==> config.mk <==
export PLATFORM = ihp-sg13g2
export DESIGN_NAME = rv32i_core_sequencer_flat
export DESIGN_NICKNAME = d
export VERILOG_FILES = /design/src/rtl/rv32i_core_sequencer_if.sv /design/src/rtl/rv32i_core_sequencer.sv /design/src/flat_wrapper.sv
export SDC_FILE = /design/constraint.sdc
export NUM_CORES = 1
export LEC_CHECK = 0
export BUFFER_PORTS_ARGS = -buffer_cell sg13g2_buf_2
export CAP_MARGIN = 20
export CORE_MARGIN = 20
export CORE_UTILIZATION = 57
export CTS_CLUSTER_DIAMETER = 30
export CTS_CLUSTER_SIZE = 7
export DETAILED_ROUTE_END_ITERATION = 10
export PLACE_DENSITY = 0.95
export SLEW_MARGIN = 20
export SYNTH_ARGS = -nofsm -noshare
export SYNTH_HDL_FRONTEND = slang
export SYNTH_SLANG_ARGS = --single-unit
==> constraint.sdc <==
create_clock -name clk -period 4.4 [get_ports clk]
set_input_delay 1.32 -clock clk [delete_from_list [all_inputs] [get_ports clk]]
set_output_delay 1.32 -clock clk [all_outputs]
set_load 0.01 [all_outputs]
==> src/rtl/rv32i_core_sequencer_if.sv <==
// Instruction/data memory handshake bundle between the sequencer and the memory system.
// The master side is the sequencer; the slave side is the memory/IR logic.
interface rv32i_core_sequencer_if;
    logic        im_req;
    logic [31:0] im_addr;
    logic        im_ack;
    logic        ir_we;
    logic        dm_req;
    logic        dm_we;
    logic        dm_ack;

    modport master (
        output im_req, im_addr, ir_we, dm_req, dm_we,
        input  im_ack, dm_ack
    );

    modport slave (
        input  im_req, im_addr, ir_we, dm_req, dm_we,
        output im_ack, dm_ack
    );
endinterface

==> src/rtl/rv32i_core_sequencer.sv <==
// Multi-cycle RV32I control sequencer: owns the PC and steps each instruction through
// fetch/decode/execute/memory/writeback, with synchronous traps and bus-timeout faults.
module rv32i_core_sequencer #(
    parameter logic [31:0] RESET_PC    = 32'h0000_0000,
    parameter logic [31:0] TRAP_VECTOR = 32'h0000_0010,
    parameter logic [7:0]  TIMEOUT     = 8'd15
) (
    input  logic                           clk,
    input  logic                           resetb,
    rv32i_core_sequencer_if.master         mem_bus,
    input  logic                           dec_regwrite,
    input  logic                           dec_jump,
    input  logic                           dec_jr,
    input  logic                           dec_br,
    input  logic                           dec_load,
    input  logic                           dec_store,
    input  logic                           dec_ill,
    input  logic                           dec_mis,
    input  logic                           br_taken,
    input  logic [31:0]                    target,
    output logic                           rf_we,
    output logic [31:0]                    pc,
    output logic                           trap,
    output logic [31:0]                    mepc,
    output logic [3:0]                     mcause,
    output logic [31:0]                    instret
);

    typedef enum logic [2:0] {
        IDLE, FETCH, DECODE, EXEC, MEM, WB, TRAP
    } state_e;

    state_e      state_q, state_d;
    logic [31:0] pc_q, pc_d;
    logic [31:0] mepc_q, mepc_d;
    logic [3:0]  mcause_q, mcause_d;
    logic [3:0]  cause_q, cause_d;
    logic [31:0] instret_q, instret_d;
    logic [7:0]  cnt_q, cnt_d;
    logic        redirect;

    always_ff @(posedge clk or negedge resetb) begin
        if (!resetb) begin
            state_q   <= IDLE;
            pc_q      <= RESET_PC;
            mepc_q    <= '0;
            mcause_q  <= '0;
            cause_q   <= '0;
            instret_q <= '0;
            cnt_q     <= '0;
        end else begin
            state_q   <= state_d;
            pc_q      <= pc_d;
            mepc_q    <= mepc_d;
            mcause_q  <= mcause_d;
            cause_q   <= cause_d;
            instret_q <= instret_d;
            cnt_q     <= cnt_d;
        end
    end

    // Requests depend only on state, so an async reset drops them immediately.
    always_comb begin
        state_d   = state_q;
        pc_d      = pc_q;
        mepc_d    = mepc_q;
        mcause_d  = mcause_q;
        cause_d   = cause_q;
        instret_d = instret_q;
        cnt_d     = '0;
        redirect  = dec_jump | dec_jr | (dec_br & br_taken);

        mem_bus.im_req = 1'b0;
        mem_bus.ir_we  = 1'b0;
        mem_bus.dm_req = 1'b0;
        mem_bus.dm_we  = 1'b0;
        rf_we          = 1'b0;
        trap           = 1'b0;

        unique case (state_q)
            IDLE: state_d = FETCH;

            FETCH: begin
                mem_bus.im_req = 1'b1;
                if (mem_bus.im_ack) begin
                    mem_bus.ir_we = 1'b1;
                    state_d       = DECODE;
                end else if (cnt_q == TIMEOUT) begin
                    cause_d = 4'd1;
                    state_d = TRAP;
                end else begin
                    cnt_d = cnt_q + 8'd1;
                end
            end

            DECODE: begin
                if (dec_ill) begin
                    cause_d = 4'd2;
                    state_d = TRAP;
                end else if (dec_mis && dec_load) begin
                    cause_d = 4'd4;
                    state_d = TRAP;
                end else if (dec_mis && dec_store) begin
                    cause_d = 4'd6;
                    state_d = TRAP;
                end else if (dec_load || dec_store) begin
                    state_d = MEM;
                end else begin
                    state_d = EXEC;
                end
            end

            EXEC: begin
                if (redirect && (target[1:0] != 2'b00)) begin
                    cause_d = 4'd0;
                    state_d = TRAP;
                end else begin
                    rf_we     = dec_regwrite;
                    pc_d      = redirect ? target : pc_q + 32'd4;
                    instret_d = instret_q + 32'd1;
                    state_d   = FETCH;
                end
            end

            MEM: begin
                mem_bus.dm_req = 1'b1;
                mem_bus.dm_we  = dec_store;
                if (mem_bus.dm_ack) begin
                    if (dec_store) begin
                        pc_d      = pc_q + 32'd4;
                        instret_d = instret_q + 32'd1;
                        state_d   = FETCH;
                    end else begin
                        state_d = WB;
                    end
                end else if (cnt_q == TIMEOUT) begin
                    cause_d = dec_store ? 4'd7 : 4'd5;
                    state_d = TRAP;
                end else begin
                    cnt_d = cnt_q + 8'd1;
                end
            end

            WB: begin
                rf_we     = 1'b1;
                pc_d      = pc_q + 32'd4;
                instret_d = instret_q + 32'd1;
                state_d   = FETCH;
            end

            TRAP: begin
                trap     = 1'b1;
                mepc_d   = pc_q;
                mcause_d = cause_q;
                pc_d     = TRAP_VECTOR;
                state_d  = FETCH;
            end

            default: state_d = IDLE;
        endcase
    end

    assign mem_bus.im_addr = pc_q;
    assign pc              = pc_q;
    assign mepc            = mepc_q;
    assign mcause          = mcause_q;
    assign instret         = instret_q;

endmodule

==> src/flat_wrapper.sv <==
// flat-port wrapper written by rule: the top's interface ports become plain ports
module rv32i_core_sequencer_flat 
#(
    parameter logic [31:0] RESET_PC    = 32'h0000_0000,
    parameter logic [31:0] TRAP_VECTOR = 32'h0000_0010,
    parameter logic [7:0]  TIMEOUT     = 8'd15
)
  (clk, resetb, dec_regwrite, dec_jump, dec_jr, dec_br, dec_load, dec_store, dec_ill, dec_mis, br_taken, target, rf_we, pc, trap, mepc, mcause, instret, mem_bus_im_req, mem_bus_im_addr, mem_bus_ir_we, mem_bus_dm_req, mem_bus_dm_we, mem_bus_im_ack, mem_bus_dm_ack);
  rv32i_core_sequencer_if mem_bus_i ();
  input  logic clk;
  input  logic resetb;
  input  logic dec_regwrite;
  input  logic dec_jump;
  input  logic dec_jr;
  input  logic dec_br;
  input  logic dec_load;
  input  logic dec_store;
  input  logic dec_ill;
  input  logic dec_mis;
  input  logic br_taken;
  input  logic [31:0] target;
  output logic rf_we;
  output logic [31:0] pc;
  output logic trap;
  output logic [31:0] mepc;
  output logic [3:0] mcause;
  output logic [31:0] instret;
  output wire logic [$bits(mem_bus_i.im_req)-1:0] mem_bus_im_req;
  output wire logic [$bits(mem_bus_i.im_addr)-1:0] mem_bus_im_addr;
  output wire logic [$bits(mem_bus_i.ir_we)-1:0] mem_bus_ir_we;
  output wire logic [$bits(mem_bus_i.dm_req)-1:0] mem_bus_dm_req;
  output wire logic [$bits(mem_bus_i.dm_we)-1:0] mem_bus_dm_we;
  input wire logic [$bits(mem_bus_i.im_ack)-1:0] mem_bus_im_ack;
  input wire logic [$bits(mem_bus_i.dm_ack)-1:0] mem_bus_dm_ack;
  assign mem_bus_im_req = mem_bus_i.im_req;
  assign mem_bus_im_addr = mem_bus_i.im_addr;
  assign mem_bus_ir_we = mem_bus_i.ir_we;
  assign mem_bus_dm_req = mem_bus_i.dm_req;
  assign mem_bus_dm_we = mem_bus_i.dm_we;
  assign mem_bus_i.im_ack = mem_bus_im_ack;
  assign mem_bus_i.dm_ack = mem_bus_dm_ack;
  rv32i_core_sequencer #(.RESET_PC(RESET_PC), .TRAP_VECTOR(TRAP_VECTOR), .TIMEOUT(TIMEOUT)) u_core (.clk(clk), .resetb(resetb), .mem_bus(mem_bus_i), .dec_regwrite(dec_regwrite), .dec_jump(dec_jump), .dec_jr(dec_jr), .dec_br(dec_br), .dec_load(dec_load), .dec_store(dec_store), .dec_ill(dec_ill), .dec_mis(dec_mis), .br_taken(br_taken), .target(target), .rf_we(rf_we), .pc(pc), .trap(trap), .mepc(mepc), .mcause(mcause), .instret(instret));
endmodule
== Word level (Yosys, flattened, before mapping) ==
Index checks and enable logic that the tools add are counted.

* Bits in latches: 0
* Memory bits (read-only): 0
* Bits in writable memories: 0
* Bits in registers: 115
* Logic and storage cells: 83
* Output and inout bits: 138
* Memories: 0

* Add/subtract/negate cells: 3
* Divide/modulo/power cells: 0
* Multiply operators: 0
* Mux-type cells: 41
* Bitwise logic cells: 3
* Eq/ne operators: 16
* Order comparisons: 0
* Reductions and logical operators: 13
* Shift operators: 0

{| class="wikitable"
|+ Operators with widths
! kind !! count
|-
| $mux W32 || 7
|-
| $pmux W32 S4 || 1
|-
| $pmux W32 S3 || 1
|-
| $add A32 B1 Y32 const B || 1
|-
| $add A32 B3 Y32 const B || 1
|-
| $mux W4 || 8
|-
| $mux W3 || 9
|-
| $mux W8 || 3
|-
| $pmux W4 S4 || 1
|-
| $pmux W8 S2 || 1
|-
| $pmux W3 S5 || 1
|-
| $ne A2 B2 Y1 const B || 5
|-
| $eq A3 B3 Y1 const B || 3
|-
| $add A8 B1 Y8 const B || 1
|-
| $eq A8 B4 Y1 const B || 1
|-
| $reduce_and A4 Y1 || 2
|-
| $reduce_bool A4 Y1 || 2
|-
| $mux W1 || 7
|-
| $reduce_and A7 Y1 || 1
|-
| $eq A3 B2 Y1 const B || 2
|-
| $ne A2 B1 Y1 const B || 3
|-
| $ne A4 B2 Y1 const B || 1
|-
| $eq A3 B1 Y1 const B || 1
|-
| $logic_and A1 B1 Y1 || 3
|-
| other kinds (9) || 10
|}

== Longest topological paths before layout ==
* Depth in word-level cells: 6
* Depth in mapped cells: 9
* Mapped depth without buffers: 6

== Worst setup path before layout ==
No wires, ideal clock.

* Path type: input -> output
* Start point: in dec_jump
* End point: out rf_we
* Path buffers: 0
* Stages on the path: 4
* Arrival time: 1.777 ns
* Setup slack: 1.303 ns
* Cell sequence: nor2_1 -> a22oi_1 -> nand3b_1 -> a21oi_1

* Cells in the longest elaborated chain, start to end: 5

{| class="wikitable"
|+ RTL lines
! what !! RTL line !! RTL
|-
| start, declared || flat_wrapper.sv:13 || <nowiki>input logic dec_jump;</nowiki>
|-
| $or A1 B1 Y1 (2 in series) || rv32i_core_sequencer.sv:71 || <nowiki>redirect = dec_jump | dec_jr | (dec_br & br_taken);</nowiki>
|-
| $logic_and A1 B1 Y1 || rv32i_core_sequencer.sv:114 || <nowiki>if (redirect && (target[1:0] != 2'b00)) begin</nowiki>
|-
| $mux W1 || rv32i_core_sequencer.sv:114 ||
|-
| $pmux W1 S2 || rv32i_core_sequencer.sv:80 || <nowiki>unique case (state_q)</nowiki>
|-
| end, declared || flat_wrapper.sv:22 || <nowiki>output logic rf_we;</nowiki>
|}

No other way between the ends.

== Worst setup path after layout ==
Ends and elaborated chain as after synthesis.

==> impl_metrics.py <==
metrics = {
    "drt": {
        "ant_nets": 0,
        "wire_per_inst_um": 30.9,
        "drt-vias-per-instance": 6.49,
        "drc": 0,
        "drt-initial-drc-count": 315,
        "drt-pass1-iter-count": 5,
        "vias": 5411,
        "wl_um": 25700,
    },
    "worst_setup_path": {
        "critPathSlowestCell": "a22oi_1",
        "crit_path_end_kind": "output pin",
        "critPathKind": "in -> out",
        "cp_common_cell": "buf_2",
        "worst-path-buf-inv": 2,
        "crit_family": "simple AND/OR/NAND/NOR gates",
        "critical_path_required_ns": 3.08,
        "path_max_fanout": 4,
        "crit_arrival_ns": 1.99,
        "critical_path.cell_chain": "buf_2 -> nor2_1 -> a22oi_1 -> nand3b_1 -> a21oi_1 -> buf_2",
        "critPathMaxStageDelay_ns": 0.15,
        "critPathLaunchType": "primary input",
    },
    "floorplan": {
        "ios": 183,
        "die_w_um": 177,
        "coreArea_um2": 18000,
        "die_height_um": 177,
        "tap_cells": 0,
        "die_area_um2": 31300,
        "rows": 35,
        "start_util_pct": 59.2,
    },
    "run_status": {
        "outcome": "finished with violations",
        "violations": "fanout limit",
    },
    "sta": {
        "tightest_slew_ns": 0.410,
        "tns_ns": 0,
        "final.min_clock_period_ns": 3.31,
        "hold_viol": 0,
        "rsz0062_at_grt": "no",
        "drv_fanout": 1,
        "setup_violations": 0,
        "post-route-period-util_pct": 75.2,
        "holdWs_ns": 0.284,
        "skew_ns": 0.0171,
        "final-max-slew-violation-count": 0,
        "clock.fmax_mhz": 302,
        "slew_headroom_pct": 83.6,
    },
    "power_and_ir_drop": {
        "switching_share_pct": 29.8,
        "p_leak_nw": 410,
        "internal-power_mw": 2.88,
        "pwr-share-comb_pct": 28.7,
        "power_frac_clock_pct": 21.7,
        "p_total_mw": 4.11,
        "power_frac_seq_pct": 49.6,
        "peakVddDrop_v": 0.00360,
        "p_sw_mw": 1.23,
        "p_per_area_nw_per_um2": 316,
    },
    "final_layout": {
        "nets": 866,
        "fillers": 781,
        "layout_common_cells": "181 x buf_2, 113 x dfrbpq_1, 54 x nand2_1, 54 x buf_1, 50 x o21ai_1",
        "finish.utilization_pct": 72.2,
        "synthToLayoutAreaGrowth_pct": 21.9,
        "fin_area_um2": 13000,
        "antennaDiodeCount": 0,
        "final_common_cell": "buf_2",
        "drive_gt1_share_pct": 28.8,
    },
    "grt": {
        "grt_pass1_vias": 5387,
        "antenna_found_initial": 0,
        "grt-ovfl-total": 0,
        "grt_max_degree": 17,
        "grt_util_metal4_pct": 1.10,
        "grt_util_metal2_pct": 29.2,
        "track_usage_pct": 11.0,
        "grt_use_metal3_pct": 15.4,
        "grt_pass1_wl_um": 38900,
        "grt.busiest_layer": "Metal2",
    },
    "clocking": {
        "cts_hold_buf": 0,
        "clkTransAtPathRegs_ns": 0.03,
        "insertion_delay_ns": 0.43,
        "cts_buffers": 49,
        "clock-root-buffer": "buf_4",
        "cts_tree": "done",
        "cts_sinks": 113,
        "ctsResizeCount": 0,
        "cts_setup_buffers": 0,
        "cts_max_level": 5,
        "cts-root-to-sink-buffers": 3,
    },
    "logic_synthesis": {
        "yosysUniqueCellTypes": 36,
        "synth_nets": 651,
        "synth_seq_area_share_pct": 51.9,
        "synth_seq_cells": 113,
        "yosysWarningCount": 1,
        "synthCells": 606,
        "synth.cell_area_um2": 10700,
        "postSynthAreaPerCell_um2": 17.6,
    },
    "placement": {
        "place_hpwl_um": 19600,
        "gp_congestion": 0.567,
        "place_area_um2": 12100,
        "portBuffers": 181,
    },
    "min_path": {
        "holdCritPathClass": "reg -> reg",
    },
    "run": {
        "cap_violations": 0,
    },
}
==> per-stage QoR <==
step / cells / setup slack (ns)
2_1_floorplan: 606 / 1.30
3_3_place_gp: 770 / 1.16
3_5_place_dp: 770 / 1.11
4_1_cts: 834 / 1.11
5_1_grt: 834 / 1.04
6_report: 834 / 1.09
==> logic make-up (layout without fill, tap and decap cells) <==
group	count (synthesis)	count (layout)	synth area share [%]
and+or+nand+nor	206	206	18.1
xor gates and xnor gates	52	52	7.07
DFF	113	113	51.9
AOI/OAI and AO/OA	115	115	10.8
other	1	1	0.0680
buffers and inverters	88	316	6.82
muxes	31	31	5.27
==> power by group through the flow <==
stage	Clock [mW]	Combinational (mW)	Sequential (mW)
after floorplan	0	0.681	2.04
after global placement	0	1.12	2.03
after detailed placement	0	1.16	2.05
after CTS	0.887	1.18	2.04
after global routing	0.950	1.28	2.07
final	0.890	1.18	2.04
==> metal layers <==
| layer | wire length (um) | up-vias | share of wire [%] |
|---|---|---|---|
| Metal5 | 0 | - | 0 |
| Metal1 | - | 2612 | - |
| Metal2 | 13400 | 2507 | 52 |
| Metal3 | 10600 | 292 | 41 |
| Metal4 | 1780 | 0 | 6.9 |
==> Yosys cell counts, drive strengths merged <==
master | number | area share (%)
or3 | 1 | 0.12
o21ai | 50 | 4.2
nand2b | 16 | 1.4
and4 | 11 | 1.5
nand3b | 3 | 0.36
nand3 | 20 | 1.7
tielo | 1 | 0.068
nor4 | 10 | 1.3
mux2 | 31 | 5.3
inv | 17 | 0.87
and3 | 8 | 0.95
a21oi | 27 | 2.3
a22oi | 22 | 2.2
xor2 | 17 | 2.3
a221oi | 6 | 0.82
and2 | 13 | 1.1
xnor2 | 35 | 4.8
nor3 | 14 | 1.3
nor2b | 3 | 0.29
nand2 | 55 | 3.8
dfrbpq | 113 | 52
or4 | 1 | 0.14
a21o | 10 | 1.2
or2 | 6 | 0.51
nor2 | 28 | 2.0
nand4 | 17 | 1.7
buf | 71 | 5.9
==> path summary, 6_finish.rpt <==
path,to,depth (start not counted),slack (ns),start
min,u_core.mepc[2],2,0.28,u_core.mepc[2]
min in group asynchronous,u_core.mepc[12],1,1.14,resetb
max reg2reg,u_core.mem_bus.im_addr[15],11,2.39,u_core.state_q[1]
max,rf_we,6,1.09,dec_jump
min reg2reg,u_core.mepc[2],2,0.28,u_core.mepc[2]
max in group asynchronous,u_core.cnt_q[6],4,2.48,resetb
==> worst min-delay path, cell delays in order (launching register included) <==
cell	delay (ns)
dfrbpq_1	0.18
nand2_1	0.04
o21ai_1	0.04
==> registers in the layout, indices dropped and copies added, names as in the netlist <==
signal	cells
u_core.cnt_q	8
u_core.mepc	32
u_core.instret	32
u_core.state_q	3
u_core.mcause	3
u_core.cause_q	3
u_core.mem_bus.im_addr	32
==> final cells by class <==
| cell class | count | area, um2 | area share (%) |
|---|---|---|---|
| sequential | 113 | 5540 | 42.5 |
| inverter | 17 | 92.5 | 0.711 |
| clock inverter | 15 | 81.6 | 0.627 |
| multi-input combinational | 404 | 4410 | 33.9 |
| timing repair buffer | 235 | 2030 | 15.6 |
| tie | 1 | 7.26 | 0.0558 |
| clock buffer | 49 | 856 | 6.58 |
No activity file was read; power rests on OpenSTA's default activity.
